## src/rtl/ctrl_botones_sched.sv

```systemverilog
// ctrl_botones_sched: schedules button commands for the time-field edit FSM.
// Each single-cycle tick from the up/down/left/right edge detectors is latched
// as a pending request. Pending requests are granted round-robin, one at a
// time, over a valid/ready handshake. After every accepted command, cmd_valid
// stays low for a fixed idle gap.
//
// Ports:
//   clk        system clock, all logic on posedge
//   reset      synchronous active-high reset
//   tick_in    button ticks: [0]=up [1]=down [2]=left [3]=right
//   cmd_ready  consumer accepts the command this cycle
//   clr_drop   clears the sticky drop flags
//   cmd_valid  command available
//   cmd_code   index of the granted button
//   pend       registered pending request flags
//   drop       sticky flags: a tick arrived while that index was already pending
//   busy       scheduler is not idle
module ctrl_botones_sched #(
  parameter int unsigned GAP   = 3,
  parameter int unsigned CNT_W = 8
) (
  input  logic       clk,
  input  logic       reset,
  input  logic [3:0] tick_in,
  input  logic       cmd_ready,
  input  logic       clr_drop,
  output logic       cmd_valid,
  output logic [1:0] cmd_code,
  output logic [3:0] pend,
  output logic [3:0] drop,
  output logic       busy
);

  typedef enum logic [1:0] {StIdle, StIssue, StGap} state_e;

  localparam bit              GapIsZero = (GAP == 0);
  localparam logic [CNT_W-1:0] GapLoad  = GapIsZero ? '0 : CNT_W'(GAP - 1);

  state_e             state_q, state_d;
  logic [CNT_W-1:0]   cnt_q, cnt_d;
  logic [1:0]         last_q, last_d;
  logic [1:0]         code_q, code_d;
  logic               valid_q, valid_d;
  logic [3:0]         pend_q, pend_d;
  logic [3:0]         drop_q, drop_d;
  logic [3:0]         grant;
  logic [1:0]         winner;
  logic [1:0]         idx;

  // Round-robin search from last+1. Iterating from the farthest offset down
  // means the nearest set bit is the final assignment.
  always_comb begin
    winner = last_q;
    idx    = last_q;
    for (int k = 4; k >= 1; k--) begin
      idx = last_q + 2'(k);
      if (pend_q[idx]) winner = idx;
    end
  end

  always_comb begin
    state_d = state_q;
    cnt_d   = cnt_q;
    last_d  = last_q;
    code_d  = code_q;
    valid_d = valid_q;
    grant   = 4'b0000;

    unique case (state_q)
      StIdle: begin
        // Only registered pend takes part; same-cycle ticks wait for next round.
        if (|pend_q) begin
          grant[winner] = 1'b1;
          code_d        = winner;
          last_d        = winner;
          valid_d       = 1'b1;
          state_d       = StIssue;
        end
      end
      StIssue: begin
        if (cmd_ready) begin
          valid_d = 1'b0;
          if (GapIsZero) begin
            state_d = StIdle;
          end else begin
            cnt_d   = GapLoad;
            state_d = StGap;
          end
        end
      end
      StGap: begin
        if (cnt_q == '0) state_d = StIdle;
        else             cnt_d   = cnt_q - 1'b1;
      end
      default: state_d = StIdle;
    endcase

    // A tick on the grant edge of the same index re-arms the request.
    pend_d = tick_in | (pend_q & ~grant);
    // A new drop event wins over a simultaneous clear.
    drop_d = (clr_drop ? 4'b0000 : drop_q) | (tick_in & pend_q & ~grant);
  end

  always_ff @(posedge clk) begin
    if (reset) begin
      state_q <= StIdle;
      cnt_q   <= '0;
      last_q  <= 2'd3;
      code_q  <= 2'd0;
      valid_q <= 1'b0;
      pend_q  <= 4'b0000;
      drop_q  <= 4'b0000;
    end else begin
      state_q <= state_d;
      cnt_q   <= cnt_d;
      last_q  <= last_d;
      code_q  <= code_d;
      valid_q <= valid_d;
      pend_q  <= pend_d;
      drop_q  <= drop_d;
    end
  end

  assign cmd_valid = valid_q;
  assign cmd_code  = code_q;
  assign pend      = pend_q;
  assign drop      = drop_q;
  assign busy      = (state_q != StIdle);

endmodule
```

## config.mk

```make
export PLATFORM = ihp-sg13g2
export DESIGN_NAME = ctrl_botones_sched
export DESIGN_NICKNAME = d
export VERILOG_FILES = /design/src/rtl/ctrl_botones_sched.sv
export SDC_FILE = /design/constraint.sdc
export NUM_CORES = 1
export LEC_CHECK = 0
export BUFFER_PORTS_ARGS = -buffer_cell sg13g2_buf_2
export CAP_MARGIN = 20
export CORE_MARGIN = 17
export CORE_UTILIZATION = 50
export DETAILED_ROUTE_END_ITERATION = 12
export GPL_ROUTABILITY_DRIVEN = 0
export PLACE_DENSITY_LB_ADDON = 0.1
export RECOVER_POWER = 100
export SLEW_MARGIN = 20
export SYNTH_ARGS = -nofsm -noshare
export SYNTH_HDL_FRONTEND = slang
export SYNTH_SLANG_ARGS = --single-unit
```

## constraint.sdc

```tcl
create_clock -name clk -period 1.4 [get_ports clk]
set_input_delay 0.07 -clock clk [delete_from_list [all_inputs] [get_ports clk]]
set_output_delay 0.07 -clock clk [all_outputs]
set_load 0.03 [all_outputs]
```

==> flow_summary.toml, run 1 <==
[sta]
worst_slew_pin_slew_ns = 0.271
worst_slack_ns = 0.198
fin_setup_tns_ns = 0
relSlewSlack = 0.892
period_share = 0.859
drv_fanout = 0
drv_slew = 0
clock_skew_ns = 0.00848
max_freq_ghz = 0.832
min_period_ns = 1.20
finalSetupViolCount = 0
rsz0062_at_grt = "no"
hold_viol = 0

[cells_and_area]
layout-drive-gt1-share = 0.0710
synthToLayoutAreaGrowth_pct = 15.8
antennaDiodeCount = 0
nets = 192
stdcell_area_sq_um = 2490

[power_and_ir_drop]
p_int_mw = 1.10
pwr-share-comb = 0.165
power_switching_mw = 0.323
irDropWorstVdd_v = 0.00322
powerDensity_nw_per_um2 = 573
clkPwrFrac = 0.149
seqPwrFrac = 0.686
leakage_nw = 98.5
p_sw_frac = 0.227

[setup_path]
setup.worst_path.start_class = "flip-flop"
rr_endpoint = "cnt_q[0]"
r2r-start = "cnt_q[0]"
cp_cell_sequence = "nor4_2 > nand3_1 > a21oi_1 > mux2_1 > and2_1"
reg2regPathDepth = 5
worstSetupPathType = "flip-flop to flip-flop"
crit_required_ns = 1.49
max_stage_delay_ns = 0.28
slowest_stage = "nor4_2"
worstPathMaxFanout = 6
cp_data_arrival_time_ns = 1.29
cp-end-kind = "flip-flop"
rrSetupSlack_ns = 0.20

[synth]
ys_seq_area_frac = 0.524
ys_warn_count = 1
synthSimpleGateAreaFrac = 0.268
synth_compound_area_frac = 0.155
synth_comb_area_leader = "simple AND/OR/NAND/NOR gates"
synthesis.area_sq_um = 2150
syn_area_per_cell_sq_um = 15.6
synth-seq-cells = 23
synth-xor-area-share = 0
netlist_instances = 138
synthMuxAreaShare = 0.00843
synth_cell_types = 25

[clock_tree]
cts_max_level = 2
cts_root_buf = "buf_2"
cts.clk_slew.worst_paths_ns = 0.07
cts.sinks = 23
cts_tree = "built"
cts_buffer_depth = 2
cts_setup_buffers = 0
cts_buffers = 5
cts.repair.resized = 0
cts_hold_buf = 0
clk_latency_ns = 0.20

[grt]
antenna_found_initial = 0
first_global_vias = 1028
overflow = 0
grt_use_total = 0.0549
grt_max_degree = 9
grt_pass1_wl_um = 5840

[hold_path]
hold-path-endpoint = "pend[3]"
hold_depth = 3
min_from = "tick_in[3]"
hold_class = "input pin to flip-flop"

[placed_design]
numPortBuffers = 19
placed_area_sq_um = 2470
place_ws_ns = 0.283
dp_hpwl_um = 2820

[die]
num_rows = 16
ios = 20
die_area_sq_um = 9920
coreArea_sq_um = 3950
die_height_um = 99.6
initial_core_util = 0.545
tap_cells = 0
die_w_um = 99.6

[route]
drt-total-wl_um = 3580
firstDrtPassIters = 4
drt_iter0_markers = 66
wl_per_cell_um = 19.6
route.detailed.drc = 0
dr_total_vias = 1054
avgViaCountPerCell = 5.76
route.antenna.remaining_nets = 0

[run_status]
status = "finished, final reports clean"

[flow_run]
maxCapViolCount = 0
## worst max-delay path by stage
stage                          start  endpoint  slack (ns)  cells after the start
after global routing        cnt_q[0]  cnt_q[0]        0.12                      5
after detailed placement     pend[0]   drop[2]        0.28                      5
after floorplan           state_q[1]   pend[2]        0.34                      6
final                       cnt_q[0]  cnt_q[0]        0.20                      5
after global placement       pend[0]   drop[2]        0.28                      5
after CTS                   cnt_q[0]  cnt_q[0]        0.25                      5
## logic make-up after synthesis
kind of cell           count (synthesis)
other                                  1
flip-flops                            23
AND/OR/NAND/NOR                       65
AO/OA/AOI/OAI                         34
multiplexers                           1
buffers and inverters                 14
## state kept, by name, indices dropped and copies added, names as in the netlist
signal,cells
cnt_q,8
drop,4
pend,4
cmd_code,2
last_q,2
state_q,2
cmd_valid,1
## final cells by class
class | count | area [sq um]
inverters | 8 | 43.5
multi-input cells | 100 | 924
fillers | 224 | 1460
flip-flops and latches | 23 | 1130
tie cells | 23 | 167
clock buffers | 5 | 45.4
repair buffers | 23 | 180
clock inverters | 1 | 5.44
## cells in the final DEF, fill, tap and decap left out, types with 2 or more instances in the layout
master / instances
nand3_1: 4
and2_1: 7
a21oi_1: 11
nor4_1: 2
nand2b_1: 6
buf_1: 16
a21o_1: 2
nand3b_1: 3
nor2_1: 16
nor2b_1: 6
dfrbpq_1: 23
or2_1: 3
nor3_1: 5
a22oi_1: 4
tiehi: 23
nand2_1: 10
inv_1: 9
o21ai_1: 16
buf_2: 12
## worst max-delay path, delay by kind of cell, from the launching register on
| family | cells | cell delay, ns |
|---|---|---|
| AO/OA/AOI/OAI | 1 | 0.19 |
| AND/OR/NAND/NOR | 3 | 0.52 |
| multiplexers | 1 | 0.14 |
| flip-flops | 1 | 0.24 |
## synth_stat cells (all sizes together)
cell	instances	area (sq um)
and2	7	63.5
a22oi	4	43.4
nand2b	6	54.4
a21o	2	25.4
or3	1	12.7
nor4	3	43.5
nor3	5	45.4
nand3	4	36.3
a221oi	1	14.5
inv	8	43.5
nor2b	6	54.4
o21ai	16	145
buf	6	45.4
mux2	1	18.1
nand2	10	72.6
nor2	16	116
or2	3	27.2
dfrbpq	23	1130
nand3b	3	38.1
tiehi	1	7.26
a21oi	11	105
and3	1	12.7
## per-layer routing
metal	part of all wire	wire [um]	track usage
Metal2	0.58	2080	0.152
Metal3	0.37	1320	0.0738
Metal4	0.049	177	0.00401
Metal5	0	0	0
## per-stage QoR
step | util | hold WS [ns] | power (mW) | std cells
2_1_floorplan | - | 0.166 | 1.17 | 160
3_3_place_gp | 0.625 | 0.236 | 1.23 | 177
3_5_place_dp | 0.625 | 0.239 | 1.24 | 177
4_1_cts | 0.638 | 0.0142 | 1.45 | 183
5_1_grt | 0.631 | 0.0208 | 1.49 | 183
6_report | 0.631 | 0.0284 | 1.43 | 183
## power by group through the flow
stage,Sequential [mW],Combinational (mW),Clock [mW]
CTS,0.977,0.246,0.225
detailed placement,0.995,0.245,0
global placement,0.993,0.239,0
finish,0.979,0.236,0.213
floorplan,1.02,0.149,0
global route,0.982,0.260,0.244
Note: power is estimated with default switching activity, not from simulation.
==> run 2, diff against run 1 <==
==> constraint.sdc (replaced) <==
create_clock -name clk -period 1.1 [get_ports clk]
set_input_delay 0.11 -clock clk [delete_from_list [all_inputs] [get_ports clk]]
set_output_delay 0.11 -clock clk [all_outputs]
set_load 0.03 [all_outputs]
==> run 2 against run 1 <==
Flip-flop and latch count is the same; non-clock buffer count grew 8; combinational power up 43%; die area unchanged; maximum frequency up 14%; global-route usage up 0.26 points; final cell count is 4.4% higher; highest routed layer is now Metal5.
==> flow_summary.toml, run 2 (same netlist as run 1, synthesis figures left out) <==
[power_and_ir_drop]
p_total_mw = 1.85
p_int_mw = 1.43
p_sw_frac = 0.225
powerDensity_nw_per_um2 = 713
pwr-share-comb = 0.182
leakage_nw = 94.2
power_switching_mw = 0.416
clkPwrFrac = 0.143
seqPwrFrac = 0.675
irDropWorstVdd_v = 0.00433

[setup_path]
cp.depth = 5
crit_end = "cnt_q[0]"
cpLargestDelayFamily = "simple AND/OR/NAND/NOR gates"
setup.worst_path.start_class = "flip-flop"
max_stage_delay_ns = 0.22
rrSetupSlack_ns = 0.05
rr_endpoint = "cnt_q[0]"
critical_path_buf_inv_count = 0
startpoint = "cnt_q[2]"
reg2regPathDepth = 5
worstPathMaxFanout = 4
crit_required_ns = 1.19
cp_data_arrival_time_ns = 1.14
cp-end-kind = "flip-flop"
worstSetupPathType = "flip-flop to flip-flop"
slowest_stage = "dfrbpq_1"
r2r-start = "cnt_q[2]"
cp_cell_sequence = "nor4_2 > nand3_1 > a21oi_2 > mux2_1 > and2_1"

[cells_and_area]
synthToLayoutAreaGrowth_pct = 20.6
layout-drive-gt1-share = 0.136
regMostFlops = "cnt_q"
layout_commonest_cell = "tiehi"
seqCellArea_sq_um = 1130
nets = 200
n_fill_cell = 211
stdcell_area_sq_um = 2590
multi_input_comb_area_sq_um = 954
antennaDiodeCount = 0
layout_common_cells = "23 x tiehi, 20 x dfrbpq_1, 19 x buf_1"
largest_reg_flops = 8
finalNonFillerCells = 191

[sta]
worst_slew_pin_slew_ns = 0.204
drv_slew = 0
fin_setup_tns_ns = 0
rsz0062_at_grt = "yes"
max_freq_ghz = 0.950
period_share = 0.957
drv_fanout = 0
worst_slack_ns = 0.0476
clock_skew_ns = 0.00422
min_period_ns = 1.05
finalSetupViolCount = 0
relSlewSlack = 0.919
hold_viol = 0

[die]
die_w_um = 99.6
coreArea_sq_um = 3950
tap_cells = 0
die_height_um = 99.6
num_rows = 16
ios = 20
die_area_sq_um = 9920
initial_core_util = 0.545

[route]
route.detailed.drc = 0
routedLengthmetal2_um = 2200
avgViaCountPerCell = 5.58
drt-total-wl_um = 3800
route.antenna.remaining_nets = 0
firstDrtPassIters = 4
routed.top_layer = "Metal5"
drt_iter0_markers = 91
wl_per_cell_um = 19.9
wl_metal3_um = 1360
wl_metal4_um = 239
dr_total_vias = 1066

[placed_design]
dp.cells = 182
placed_area_sq_um = 2500
dp_hpwl_um = 3000
place_ws_ns = 0.0523
numPortBuffers = 19

[clock_tree]
clk_latency_ns = 0.20
cts_tree = "built"
cts_max_level = 2
cts_hold_buf = 0
cts.clk_slew.worst_paths_ns = 0.07
cts_buffer_depth = 2
cts_buffers = 5
cts_root_buf = "buf_2"
cts.sinks = 23

[grt]
grt_max_degree = 9
overflow = 0
antenna_found_initial = 0
grt_use_total = 0.0575
grt_pass1_wl_um = 6110
first_global_vias = 1021

[hold_path]
hold_depth = 2
hold_class = "input pin to flip-flop"

[run_status]
status = "finished, final reports clean"

[flow_run]
maxCapViolCount = 0
## run 2: power by group through the flow
stage / Combinational (mW) / Clock (mW) / Sequential (mW)
6_report: 0.337 / 0.264 / 1.25
5_1_grt: 0.374 / 0.306 / 1.25
4_1_cts: 0.325 / 0.273 / 1.24
3_5_place_dp: 0.323 / 0 / 1.27
3_3_place_gp: 0.317 / 0 / 1.26
2_1_floorplan: 0.190 / 0 / 1.30
## run 2: repair_timing
action | in CTS | in global routing
setup buffers | 0 | 3
resized for setup | 0 | 8
endpoints found under the setup margin | 0 | 11
## run 2: worst min-delay path by stage
stage / start / to / slack [ns]
3_5_place_dp: reset / cnt_q[3] / 0.27
3_3_place_gp: tick_in[1] / pend[1] / 0.28
6_report: reset / cnt_q[3] / 0.07
5_1_grt: reset / cnt_q[3] / 0.04
4_1_cts: reset / cnt_q[3] / 0.06
2_1_floorplan: tick_in[1] / pend[1] / 0.21
## run 2: area by class of cell
| class | instances | share of cell area |
|---|---|---|
| Sequential cell | 23 | 0.436 |
| Multi-Input combinational cell | 100 | 0.368 |
| Timing Repair Buffer | 31 | 0.0951 |
| Tie cell | 23 | 0.0643 |
| Clock buffer | 5 | 0.0175 |
| Inverter | 8 | 0.0168 |
| Clock inverter | 1 | 0.00210 |
## run 2: per-stage QoR
step / hold slack, ns / util
6_report: 0.0656 / 0.657
5_1_grt: 0.0422 / 0.657
4_1_cts: 0.0588 / 0.647
3_5_place_dp: 0.275 / 0.634
3_3_place_gp: 0.278 / 0.634
2_1_floorplan: 0.206 / -
## run 2: metal layers
layer   vias up  global-route usage
Metal1      568                   -
Metal2      448               0.164
Metal3       46              0.0760
Metal4        4             0.00150
Metal5        -                   0
